[config.mk]
export PLATFORM = ihp-sg13g2
export DESIGN_NAME = alu_sched
export DESIGN_NICKNAME = d
export VERILOG_FILES = /design/src/rtl/alu_pkg.sv /design/src/rtl/alu4.sv /design/src/rtl/alu_sched.sv
export SDC_FILE = /design/constraint.sdc
export NUM_CORES = 1
export LEC_CHECK = 0
export BUFFER_PORTS_ARGS = -buffer_cell sg13g2_buf_2
export CAP_MARGIN = 5
export CELL_PAD_IN_SITES_DETAIL_PLACEMENT = 2
export CELL_PAD_IN_SITES_GLOBAL_PLACEMENT = 2
export CORE_UTILIZATION = 31
export DETAILED_ROUTE_END_ITERATION = 8
export PLACE_DENSITY = 0.77
export SYNTH_ARGS = -nofsm -noshare
export SYNTH_HDL_FRONTEND = slang
export SYNTH_SLANG_ARGS = --single-unit
[constraint.sdc]
create_clock -name clk -period 1.1 [get_ports clk]
set_input_delay 0.055 -clock clk [delete_from_list [all_inputs] [get_ports clk]]
set_output_delay 0.055 -clock clk [all_outputs]
set_load 0.02 [all_outputs]
[src/rtl/alu_pkg.sv]
`default_nettype none
// +-----------------------------------------------------------------------+
// | Module   : alu_pkg                                                    |
// | Purpose  : Shared opcode constants, scheduler FSM state encoding and  |
// |            an opcode legality helper for alu_sched and alu4.          |
// | Ports    : none (package)                                             |
// | Revision : 1.0  initial release                                       |
// +-----------------------------------------------------------------------+
package alu_pkg;

   typedef enum logic [1:0] {
      ST_IDLE = 2'd0,
      ST_EXEC = 2'd1,
      ST_DONE = 2'd2
   } state_t;

   localparam logic [2:0] OP_AND = 3'b000;
   localparam logic [2:0] OP_OR  = 3'b001;
   localparam logic [2:0] OP_XOR = 3'b010;
   localparam logic [2:0] OP_NOT = 3'b011;
   localparam logic [2:0] OP_ADD = 3'b100;
   localparam logic [2:0] OP_SUB = 3'b101;

   // Opcodes above SUB (110, 111) are reserved and flagged as errors.
   function automatic logic op_is_legal(input logic [2:0] op);
      return (op <= OP_SUB);
   endfunction

endpackage
`default_nettype wire

[src/rtl/alu4.sv]
`default_nettype none
// +-----------------------------------------------------------------------+
// | Module   : alu4                                                       |
// | Purpose  : Purely combinational ALU (AND/OR/XOR/NOT/ADD/SUB).         |
// | Ports    : a, b   [WIDTH]  operands                                   |
// |            op     [3]      opcode (alu_pkg OP_*)                      |
// |            result [WIDTH]  ALU result (0 for illegal opcodes)         |
// |            cout            ADD carry-out / SUB borrow, else 0         |
// | Revision : 1.0  initial release                                       |
// +-----------------------------------------------------------------------+
module alu4
   import alu_pkg::*;
#(
   parameter int WIDTH = 4
) (
   input  logic [WIDTH-1:0] a,
   input  logic [WIDTH-1:0] b,
   input  logic [2:0]       op,
   output logic [WIDTH-1:0] result,
   output logic             cout
);

   // One extra bit captures the carry on ADD and the borrow on SUB
   // (the MSB of the zero-extended difference is set exactly when a < b).
   logic [WIDTH:0] sum;
   logic [WIDTH:0] diff;

   assign sum  = {1'b0, a} + {1'b0, b};
   assign diff = {1'b0, a} - {1'b0, b};

   always_comb begin
      result = '0;
      cout   = 1'b0;
      case (op)
         OP_AND:  result = a & b;
         OP_OR:   result = a | b;
         OP_XOR:  result = a ^ b;
         OP_NOT:  result = ~a;
         OP_ADD:  begin
            result = sum[WIDTH-1:0];
            cout   = sum[WIDTH];
         end
         OP_SUB:  begin
            result = diff[WIDTH-1:0];
            cout   = diff[WIDTH];
         end
         default: begin
            result = '0;
            cout   = 1'b0;
         end
      endcase
   end

endmodule
`default_nettype wire

[src/rtl/alu_sched.sv]
`default_nettype none
// +-----------------------------------------------------------------------+
// | Module   : alu_sched                                                  |
// | Purpose  : Two-requester round-robin front end for a shared ALU.      |
// |            IDLE -> EXEC -> DONE, one operation every three cycles.    |
// | Ports    : clk, rst                 clock, sync active-high reset     |
// |            req0/op0/a0/b0, ack0      requester 0 request / capture ack |
// |            req1/op1/a1/b1, ack1      requester 1 request / capture ack |
// |            result, result_id, cout, zero, err   registered outcome    |
// |            result_valid              one-cycle qualifier for outcome  |
// |            busy                      FSM not in IDLE                  |
// | Revision : 1.0  initial release                                       |
// +-----------------------------------------------------------------------+
module alu_sched
   import alu_pkg::*;
#(
   parameter int WIDTH = 4
) (
   input  logic             clk,
   input  logic             rst,
   input  logic             req0,
   input  logic [2:0]       op0,
   input  logic [WIDTH-1:0] a0,
   input  logic [WIDTH-1:0] b0,
   output logic             ack0,
   input  logic             req1,
   input  logic [2:0]       op1,
   input  logic [WIDTH-1:0] a1,
   input  logic [WIDTH-1:0] b1,
   output logic             ack1,
   output logic [WIDTH-1:0] result,
   output logic             result_valid,
   output logic             result_id,
   output logic             cout,
   output logic             zero,
   output logic             err,
   output logic             busy
);

   state_t           state;
   state_t           state_nxt;
   logic             grant;       // a request is accepted at this edge
   logic             grant_id;    // which requester wins if granted
   logic             last_grant;  // requester granted most recently
   logic             owner;       // requester owning the captured operation
   logic [2:0]       op_q;
   logic [WIDTH-1:0] a_q;
   logic [WIDTH-1:0] b_q;
   logic [WIDTH-1:0] alu_result;
   logic             alu_cout;

   // On a tie the requester that did not win last time goes next.
   assign grant_id = (req0 && req1) ? ~last_grant : req1;
   assign busy     = (state != ST_IDLE);

   always_ff @(posedge clk) begin
      if (rst) state <= ST_IDLE;
      else     state <= state_nxt;
   end

   always_comb begin
      state_nxt = state;
      grant     = 1'b0;
      case (state)
         ST_IDLE: begin
            if (req0 || req1) begin
               grant     = 1'b1;
               state_nxt = ST_EXEC;
            end
         end
         ST_EXEC: state_nxt = ST_DONE;
         ST_DONE: state_nxt = ST_IDLE;
         default: state_nxt = ST_IDLE;
      endcase
   end

   alu4 #(
      .WIDTH (WIDTH)
   ) u_alu (
      .a      (a_q),
      .b      (b_q),
      .op     (op_q),
      .result (alu_result),
      .cout   (alu_cout)
   );

   always_ff @(posedge clk) begin
      if (rst) begin
         ack0         <= 1'b0;
         ack1         <= 1'b0;
         last_grant   <= 1'b1;
         owner        <= 1'b0;
         op_q         <= '0;
         a_q          <= '0;
         b_q          <= '0;
         result_valid <= 1'b0;
         result       <= '0;
         result_id    <= 1'b0;
         cout         <= 1'b0;
         zero         <= 1'b1;
         err          <= 1'b0;
      end else begin
         ack0         <= grant && !grant_id;
         ack1         <= grant &&  grant_id;
         result_valid <= (state == ST_EXEC);
         if (grant) begin
            last_grant <= grant_id;
            owner      <= grant_id;
            op_q       <= grant_id ? op1 : op0;
            a_q        <= grant_id ? a1  : a0;
            b_q        <= grant_id ? b1  : b0;
         end
         // Outcome registers only move when a new result is published,
         // so they hold steady between result_valid pulses.
         if (state == ST_EXEC) begin
            result    <= alu_result;
            cout      <= alu_cout;
            zero      <= (alu_result == '0);
            err       <= ~op_is_legal(op_q);
            result_id <= owner;
         end
      end
   end

endmodule
`default_nettype wire

==> results.json, run 1 <==
{
  "cts_made_buffers": 5,
  "route.final.wire_length_um": 7390,
  "syn-instance-count": 185,
  "synth-compound-area-share_pct": 20.9,
  "critical_path_class": "flop to flop",
  "synth_largest_type_area_fraction_pct": 45.6,
  "post_cts_hold_buffer_count": 0,
  "post-layout-total-power_uw": 2290,
  "firstDrtPassIters": 4,
  "tns_ns": -0.220,
  "total_inserted_antenna_cells": 0,
  "status": "finished, violations left",
  "ys_ff_latch": 26,
  "finish.net_count": 320,
  "cts_tree": "done",
  "layout_worst_path_cycle_share_pct": 107,
  "standard_cell_with_the_maximum_stage_delay_on_the_critical_path": "sg13g2_dfrbpq_2",
  "grt_setup_unrepaired": "true",
  "crit_chain": "buf_1 -> xnor2_1 -> xnor2_1 -> a221oi_1 -> and3_1 -> a21o_1",
  "finish.instance_area_um2": 3730,
  "rows": 24,
  "endpoint_kind": "flop",
  "initial_core_util_pct": 32.6,
  "synth.largest_area_cell": "sg13g2_dfrbpq_1",
  "die_x_um": 130,
  "synthTopCellsByArea": "sg13g2_dfrbpq_1 (46%), sg13g2_nand2_1 (8.6%), sg13g2_o21ai_1 (5.2%)",
  "clkLatencyLatePin_ns": 0.20,
  "worst_ir_drop_vdd_uv": 7470,
  "power.sequential.fraction_pct": 61.8,
  "vias_per_cell": 5.41,
  "yosysWarnings": 1,
  "route.metal4.wl_um": 136,
  "crit_fanout": 6,
  "routedLengthmetal2_um": 4490,
  "layout_setup_ws_ns": -0.0740,
  "power_frac_clock_pct": 17.1,
  "global_route.overflow_total": 0,
  "syn-cell-area_um2": 2800,
  "crit_path_max_incr_delay_ns": 0.22,
  "post-place-ws_ns": -0.0825,
  "synth_cell_type_count": 26,
  "register_area_um2": 1290,
  "antenna_left": 0,
  "fmax_ghz": 0.852,
  "power.leakage_uw": 0.311,
  "clk_transition_reported_paths_ns": 0.05,
  "switching_part_of_the_total_pct": 23.0,
  "cts.path.max_buffers": 2,
  "combPwrFrac_pct": 21.1,
  "synth_comb_area_leader": "simple AND/OR/NAND/NOR gates",
  "cp_data_arrival_time_ns": 1.26,
  "setup_viol": 6,
  "placed_area_um2": 3410,
  "die_y_um": 130,
  "maximum_number_of_pins_on_one_net_before_global_route_repair": 9,
  "fillers": 609,
  "fanout_violations": 0,
  "final.min_clock_period_ns": 1.17,
  "finClkSkew_ns": 0.00501,
  "core_region_area_um2": 8580,
  "synthMuxAreaShare_pct": 0,
  "combined_area_of_the_multi_input_logic_cells_um2": 1350,
  "drv_slew": 0,
  "dr.max_layer_used": "Metal4",
  "clock_tree.htree_level_count": 2,
  "drv.max_cap_violation_count": 0,
  "sequential_area_share_after_synthesis_pct": 45.6,
  "taps": 0,
  "floorplan.io_pins": 38,
  "die_area_um2": 16900,
  "place_congestion": 0.535,
  "initial_antenna_violation_count": 0,
  "finalHoldViolations": 0,
  "routedWlPerCell_um": 25.1,
  "first_iter_violations": 99,
  "cpLargestDelayFamily": "compound AO/OA/AOI/OAI gates",
  "clock_tree.root_cell": "sg13g2_buf_4",
  "post_route_cells_drive_above_1_share_pct": 22.8,
  "crit_buf_inv": 1,
  "power_report.internal_total_uw": 1770,
  "pwr_density_cell_nw_per_um2": 614,
  "first_global_vias": 1661,
  "globalRouteTotalUtil_pct": 5.72,
  "holdCritPathClass": "primary input to flop",
  "numPortBuffers": 37,
  "number_of_clock_sinks_seen_by_cts": 26,
  "max_slew_headroom_pct": 89.5,
  "remaining_drc_errors": 0,
  "wp_data_required_ns": 1.18,
  "average_cell_area_after_synthesis_um2": 15.1,
  "dp.final_hpwl_um": 5430,
  "synth-xor-area-share_pct": 4.67,
  "first_pass_grt_wire_length_um": 11100,
  "metal3WireLength_um": 2760,
  "synth_simple_gate_area_share_pct": 21.6,
  "power.switching_uw": 527,
  "violations_in_the_final_reports": "negative setup slack",
  "area_growth_syn_to_layout_pct": 33.5,
  "slew_at_the_pin_closest_to_its_max_slew_limit_ns": 0.263,
  "worst_setup_path_start_kind": "flop",
  "critical-path-top-cell-by-count": "sg13g2_xnor2_1",
  "detailed_route_via_count": 1592
}
==> metrics by stage <==
stage / std cells / hold slack [ns] / utilization [%]
2_1_floorplan: 210 / 0.151 / -
3_3_place_gp: 267 / 0.219 / 39.8
3_5_place_dp: 267 / 0.222 / 39.8
4_1_cts: 276 / 0.00863 / 41.4
5_1_grt: 294 / 0.0104 / 43.5
6_report: 294 / 0.00894 / 43.5
==> synthesized netlist by cell type <==
master	instances
sg13g2_nor2_1	13
sg13g2_dfrbpq_1	26
sg13g2_a22oi_1	12
sg13g2_nand2_1	33
sg13g2_nor2b_2	1
sg13g2_or2_1	4
sg13g2_and2_1	7
sg13g2_buf_8	2
sg13g2_nand3_1	1
sg13g2_xor2_1	1
sg13g2_nor4_1	1
sg13g2_and3_1	4
sg13g2_buf_1	8
sg13g2_a21oi_1	13
sg13g2_tiehi	1
sg13g2_nor2b_1	3
sg13g2_xnor2_1	8
sg13g2_inv_1	6
sg13g2_a21o_1	6
sg13g2_nand2b_2	1
sg13g2_nor3_1	3
sg13g2_buf_4	2
sg13g2_nand2b_1	2
sg13g2_buf_2	3
sg13g2_a221oi_1	8
sg13g2_o21ai_1	16
==> cells by family (layout without fill, tap and decap cells) <==
| family | Yosys count | after routing |
|---|---|---|
| AOI/OAI and AO/OA | 55 | 55 |
| xor gates and xnor gates | 9 | 9 |
| buffers and inverters | 21 | 105 |
| DFF | 26 | 26 |
| other | 1 | 26 |
| and+or+nand+nor | 73 | 73 |
==> cells in the final DEF (no fill, tap or decap), types with 9 or more instances in the layout <==
cell type        instances
sg13g2_buf_1            47
sg13g2_buf_2            42
sg13g2_nand2_1          31
sg13g2_tiehi            26
sg13g2_dfrbpq_1         18
sg13g2_o21ai_1          16
sg13g2_a22oi_1          12
sg13g2_a21oi_1          12
sg13g2_nor2_1            9
==> what timing repair did <==
item	4_1_cts	5_1_grt
pin swaps	10	18
setup buffers	2	20
endpoints found under the setup margin	5	12
resized for setup	10	13
==> registers in the layout (all words and copies together), names as in the netlist, 2 cells and up <==
name	count
a_q	4
b_q	4
state	2
op_q	3
result	4
==> area by class of cell <==
class,count,share of cell area [%]
multi-input cells,137,36.1
tie cells,26,5.05
inverters,6,0.875
clock inverters,2,0.292
repair buffers,92,21.2
flip-flops and latches,26,34.5
clock buffers,5,1.94
==> power by group through the flow <==
stage | combinational (uW) | clock, uW | sequential [uW]
final | 485 | 392 | 1420
after global routing | 547 | 437 | 1420
after CTS | 426 | 397 | 1420
after detailed placement | 414 | 0 | 1430
after global placement | 399 | 0 | 1430
after floorplan | 275 | 0 | 1420
==> final timing paths <==
path               end  cells after the start  slack, ns  startpoint
hold / removal     err                      2      0.009         rst
setup / recovery  zero                      6      -0.07      a_q[1]
hold reg to reg    err                      2       0.31         err
setup reg to reg  zero                      6      -0.07      a_q[1]
==> per-layer routing <==
layer | up-vias | track usage (%)
Metal1 | 846 | -
Metal2 | 722 | 15.7
Metal3 | 24 | 8.19
Metal4 | 0 | 0
Metal5 | - | 0
(Power assumes the default switching activity.)
==> run 2: changes to the inputs <==
CELL_PAD_IN_SITES_DETAIL_PLACEMENT = default   (was 2)
CELL_PAD_IN_SITES_GLOBAL_PLACEMENT = default   (was 2)
CORE_UTILIZATION = 45   (was 31)
PLACE_DENSITY = 0.71   (was 0.77)
SKIP_CTS_REPAIR_TIMING = 1   (was default)
==> run 2 against run 1 <==
  * Cell count down 5.1%
  * Setup slack got worse by 0.018 ns
  * The run still ends with negative setup slack unresolved
  * Maximum frequency down 1.5%
  * First-iteration DRC count up 56%
  * Flip-flop and latch count stayed put
  * Utilization is 18 points higher
  * Cell area decreased by 3.3%
  * Non-clock buffer count down 15
  * Clock skew grew 0.0011 ns
  * Global-route usage up 0.38 points
  * Sequential share of layout area increased by 1.1 points
==> results.json, run 2 (synthesis gave the netlist of run 1 again) <==
{
  "antenna_left": 0,
  "standard_cell_with_the_maximum_stage_delay_on_the_critical_path": "sg13g2_a221oi_1",
  "finalHoldViolations": 0,
  "holdCritPathClass": "primary input to flop",
  "pwr_density_cell_nw_per_um2": 616,
  "globalRouteTotalUtil_pct": 6.11,
  "finish.net_count": 305,
  "max_slew_headroom_pct": 89.9,
  "status": "finished, violations left",
  "cts_made_buffers": 5,
  "first_pass_grt_wire_length_um": 8630,
  "clkLatencyLatePin_ns": 0.20,
  "worst_hold_margin_ns": 0.0219,
  "die_area_um2": 13000,
  "initial_core_util_pct": 47.3,
  "drv.max_cap_violation_count": 0,
  "global_route.overflow_total": 0,
  "remaining_drc_errors": 0,
  "clock_tree.htree_level_count": 2,
  "post_route_cells_drive_above_1_share_pct": 21.9,
  "maximum_number_of_pins_on_one_net_before_global_route_repair": 9,
  "endpoint_kind": "flop",
  "first_global_vias": 1457,
  "holdPathStages": 3,
  "rows": 20,
  "layout_worst_path_cycle_share_pct": 108,
  "first_iter_violations": 154,
  "die_x_um": 114,
  "crit_fanout": 4,
  "tns_ns": -0.0916,
  "fillers": 364,
  "core_region_area_um2": 5910,
  "fmax_ghz": 0.839,
  "total_inserted_antenna_cells": 0,
  "cts_tree": "done",
  "clock_tree.root_cell": "sg13g2_buf_4",
  "critical_path_class": "flop to flop",
  "setup_viol": 1,
  "taps": 0,
  "firstDrtPassIters": 4,
  "detailed_route_via_count": 1480,
  "number_of_clock_sinks_seen_by_cts": 26,
  "power.leakage_uw": 0.154,
  "grt_setup_unrepaired": "true",
  "violations_in_the_final_reports": "negative setup slack",
  "r2r_cells": 7,
  "area_growth_syn_to_layout_pct": 29.1,
  "crit_chain": "buf_8 -> nand2_2 -> o21ai_1 -> xnor2_1 -> a221oi_1 -> and3_1 -> a21o_1",
  "routedWlPerCell_um": 19.7,
  "die_y_um": 114,
  "floorplan.io_pins": 38,
  "final_cell_mix": "sg13g2_buf_2 (43), sg13g2_nand2_1 (32), sg13g2_buf_1 (30)",
  "cts.path.max_buffers": 2,
  "finClkSkew_ns": 0.00609,
  "drv_slew": 0,
  "place_congestion": 0.534,
  "dp.final_hpwl_um": 4310,
  "worst_setup_path_start_kind": "flop",
  "layout_setup_ws_ns": -0.0916,
  "cp_data_arrival_time_ns": 1.28,
  "wp_data_required_ns": 1.19,
  "largestRegisters": "a_q (4), b_q (4), result (4)",
  "fanout_violations": 0,
  "initial_antenna_violation_count": 0,
  "layout.cells.most_common": "sg13g2_buf_2",
  "post-place-ws_ns": -0.0543,
  "worst_ir_drop_vdd_uv": 3820,
  "post-layout-total-power_uw": 2220,
  "crit_path_max_incr_delay_ns": 0.23,
  "route.final.wire_length_um": 5490,
  "clk_transition_reported_paths_ns": 0.05,
  "vias_per_cell": 5.30,
  "numPortBuffers": 37,
  "slew_at_the_pin_closest_to_its_max_slew_limit_ns": 0.253,
  "final.min_clock_period_ns": 1.19
}
## run 2: cell count changes in the layout (fill, tap and decap cells not counted)
| cell | change |
|---|---|
| sg13g2_a21oi_1 | +1 |
| sg13g2_a21oi_2 | -1 |
| sg13g2_buf_1 | -17 |
| sg13g2_buf_2 | +1 |
| sg13g2_dfrbpq_1 | +1 |
| sg13g2_dfrbpq_2 | -1 |
| sg13g2_dlygate4sd3_1 | +1 |
| sg13g2_nand2_1 | +1 |
| sg13g2_nand2_2 | -1 |
| sg13g2_nor2_1 | +4 |
| sg13g2_nor2_2 | -4 |
## run 2: final timing paths
| check | from | to | slack [ns] |
|---|---|---|---|
| worst max-delay path | b_q[0] | zero | -0.09 |
| worst min-delay path | b0[2] | b_q[2] | 0.02 |
| worst max register to register | b_q[0] | zero | -0.09 |
| worst min register to register | err | err | 0.30 |
## run 2: critical path: cells and delay by family (launching register included)
family                 cells  cell delay [ns]
AO/OA/AOI/OAI              3             0.46
flip-flops                 1             0.22
AND/OR/NAND/NOR            2             0.21
XOR/XNOR                   1             0.11
buffers and inverters      1             0.08
## run 2: metal layers
metal,vias up,wire length (um),track usage (%)
Metal1,819,-,-
Metal2,635,3240,16.4
Metal4,3,82,0
Metal3,23,2160,8.94
Metal5,-,4,0
## run 2: layout make-up
type                            instances  area [um^2]  share of cell area (%)
Multi-Input combinational cell        137         1320                    36.7
Timing Repair Buffer                   77          695                    19.2
Clock buffer                            5         72.6                    2.01
Inverter                                6         32.7                   0.905
Clock inverter                          2         10.9                   0.302
Sequential cell                        26         1290                    35.6
Tie cell                               26          189                    5.23
## run 2: power by group
part / switching (uW) / internal, uW
registers: 50.0 / 1370
logic: 218 / 207
clock network: 207 / 174
total: 475 / 1750
## run 2: metrics by stage
step | cell area, um^2 | util [%] | instances
final | 3610 | 61.0 | 279
after global placement | 3410 | 57.6 | 266
after CTS | 3490 | 59.0 | 273
after global routing | 3610 | 61.0 | 279
after detailed placement | 3410 | 57.6 | 266
after floorplan | 2980 | - | 210
==> run 3: changes to the inputs <==
clock period = 0.99 ns   (was 1.1 ns; I/O delays follow)
==> run 3 against run 2 <==
  * The run still ends with negative setup slack unresolved
  * Clock power increased by 8.1%
  * Register-to-register slack worse by 0.04 ns
  * Global-route usage is 0.065 points higher
  * Utilization rose by 1.3 points
  * Maximum frequency increased by 5.9%
  * Setup slack got worse by 0.044 ns
  * Sequential power grew 11%
  * Largest power group unchanged
  * Total power rose by 12%
  * Critical endpoint unchanged
  * Cell area rose by 2.2%
==> results.json, run 3 (synthesis gave the netlist of run 1 again) <==
{
  "status": "finished, violations left",
  "violations_in_the_final_reports": "negative setup slack",
  "vias_per_cell": 5.26,
  "final.min_clock_period_ns": 1.13,
  "taps": 0,
  "globalRouteTotalUtil_pct": 6.17,
  "power.leakage_uw": 0.156,
  "hold_end": "result_id",
  "layout.cells.most_common": "sg13g2_buf_2",
  "layout_setup_ws_ns": -0.135,
  "drv.max_cap_violation_count": 0,
  "slew_at_the_pin_closest_to_its_max_slew_limit_ns": 0.271,
  "die_y_um": 114,
  "holdPathStages": 2,
  "clock_tree.htree_level_count": 2,
  "floorplan.io_pins": 38,
  "die_area_um2": 13000,
  "placed_area_um2": 3470,
  "largestRegisters": "a_q (4), b_q (4), result (4)",
  "numPortBuffers": 37,
  "worst_setup_path_start_kind": "flop",
  "finClkSkew_ns": 0.000764,
  "fmax_ghz": 0.889,
  "global_route.overflow_total": 0,
  "initial_antenna_violation_count": 0,
  "finish.instance_area_um2": 3690,
  "final_cell_mix": "sg13g2_buf_2 (40), sg13g2_buf_1 (38), sg13g2_nand2_1 (32)",
  "combined_area_of_the_multi_input_logic_cells_um2": 1350,
  "pwr_density_cell_nw_per_um2": 675,
  "finalHoldViolations": 0,
  "r2r_cells": 7,
  "cp_data_arrival_time_ns": 1.21,
  "r2r_end": "zero",
  "place_congestion": 0.524,
  "routedWlPerCell_um": 19.4,
  "setup_viol": 5,
  "metal3WireLength_um": 2290,
  "regToRegStartpoint": "b_q[0]",
  "wp_data_required_ns": 1.07,
  "fanout_violations": 0,
  "tns_ns": -0.456,
  "final_instance_count_excl_fillers": 285,
  "first_iter_violations": 95,
  "first_pass_grt_wire_length_um": 8750,
  "endpoint_kind": "flop",
  "clock_tree.root_cell": "sg13g2_buf_4",
  "clkLatencyLatePin_ns": 0.19,
  "remaining_drc_errors": 0,
  "cts.path.max_buffers": 2,
  "worst_ir_drop_vdd_uv": 8850,
  "min_from": "rst",
  "area_growth_syn_to_layout_pct": 31.9,
  "total_inserted_antenna_cells": 0,
  "first_global_vias": 1525,
  "cts_made_buffers": 5,
  "placed_cells_incl_taps": 275,
  "initial_core_util_pct": 47.3,
  "antenna_left": 0,
  "dp.final_hpwl_um": 4390,
  "number_of_clock_sinks_seen_by_cts": 26,
  "worst_hold_margin_ns": 0.0131,
  "reg2reg_setup_slack_ns": -0.14,
  "post-place-ws_ns": -0.157,
  "route.metal4.wl_um": 171,
  "holdCritPathClass": "primary input to flop",
  "critical_path_class": "flop to flop",
  "route.final.wire_length_um": 5540,
  "crit_fanout": 4,
  "routedLengthmetal2_um": 3080,
  "drv_slew": 0,
  "detailed_route_via_count": 1498,
  "rows": 20,
  "die_x_um": 114,
  "fillers": 340,
  "register_area_um2": 1290,
  "grt_setup_unrepaired": "true",
  "finish.net_count": 311,
  "firstDrtPassIters": 4,
  "maximum_number_of_pins_on_one_net_before_global_route_repair": 9,
  "max_slew_headroom_pct": 89.2,
  "clk_transition_reported_paths_ns": 0.05,
  "core_region_area_um2": 5910,
  "cts_tree": "done",
  "post_route_cells_drive_above_1_share_pct": 23.9,
  "layout_worst_path_cycle_share_pct": 114
}
==> run 3: cell count changes in the layout (fill, tap and decap cells not counted), moves of 2 or more <==
| cell | before | now |
|---|---|---|
| sg13g2_and2_1 | 7 | 5 |
| sg13g2_buf_2 | 43 | 40 |
| sg13g2_nor2_1 | 13 | 9 |
| sg13g2_and2_2 | 0 | 2 |
| sg13g2_buf_1 | 30 | 38 |
| sg13g2_nor2_2 | 0 | 4 |
==> run 3: final cells by class <==
| class | instances | share of cell area, % |
|---|---|---|
| multi-input cells | 137 | 36.5 |
| flip-flops and latches | 26 | 34.9 |
| repair buffers | 83 | 20.3 |
| tie cells | 26 | 5.12 |
| clock buffers | 5 | 1.97 |
| inverters | 6 | 0.885 |
| clock inverters | 2 | 0.295 |
==> run 3: metal layers <==
layer   GRT usage, %  part of all wire [%]
Metal2          15.8                    56
Metal3          9.59                    41
Metal4             0                   3.1
Metal5             0                     0
==> run 3: critical path: stages (launching register included) <==
cell	delay, ns
sg13g2_dfrbpq_2	0.22
sg13g2_buf_8	0.09
sg13g2_nand2_1	0.06
sg13g2_o21ai_1	0.11
sg13g2_xnor2_1	0.10
sg13g2_a221oi_1	0.17
sg13g2_and3_1	0.16
sg13g2_a21o_1	0.10
==> run 3: power breakdown <==
group          switching (uW)  internal, uW
logic                     255           245
registers                53.9          1520
clock network             220           193
total                     529          1960
==> run 3: per-stage QoR <==
| step | total power, uW | util (%) |
|---|---|---|
| 6_report | 2490 | 62.4 |
| 5_1_grt | 2610 | 62.4 |
| 4_1_cts | 2450 | 60.2 |
| 3_5_place_dp | 2040 | 58.7 |
| 3_3_place_gp | 2030 | 58.7 |
| 2_1_floorplan | 1880 | - |
==> run 3: worst max-delay path by stage <==
stage            start         to  slack, ns  cells past startpoint
6_report        b_q[0]       zero      -0.14                      7
5_1_grt         b_q[0]       zero      -0.22                      7
4_1_cts        op_q[0]  result[2]      -0.19                      7
3_5_place_dp   op_q[0]  result[2]      -0.16                      7
3_3_place_gp   op_q[0]  result[2]      -0.16                      7
2_1_floorplan   b_q[1]       zero       -0.1                      6
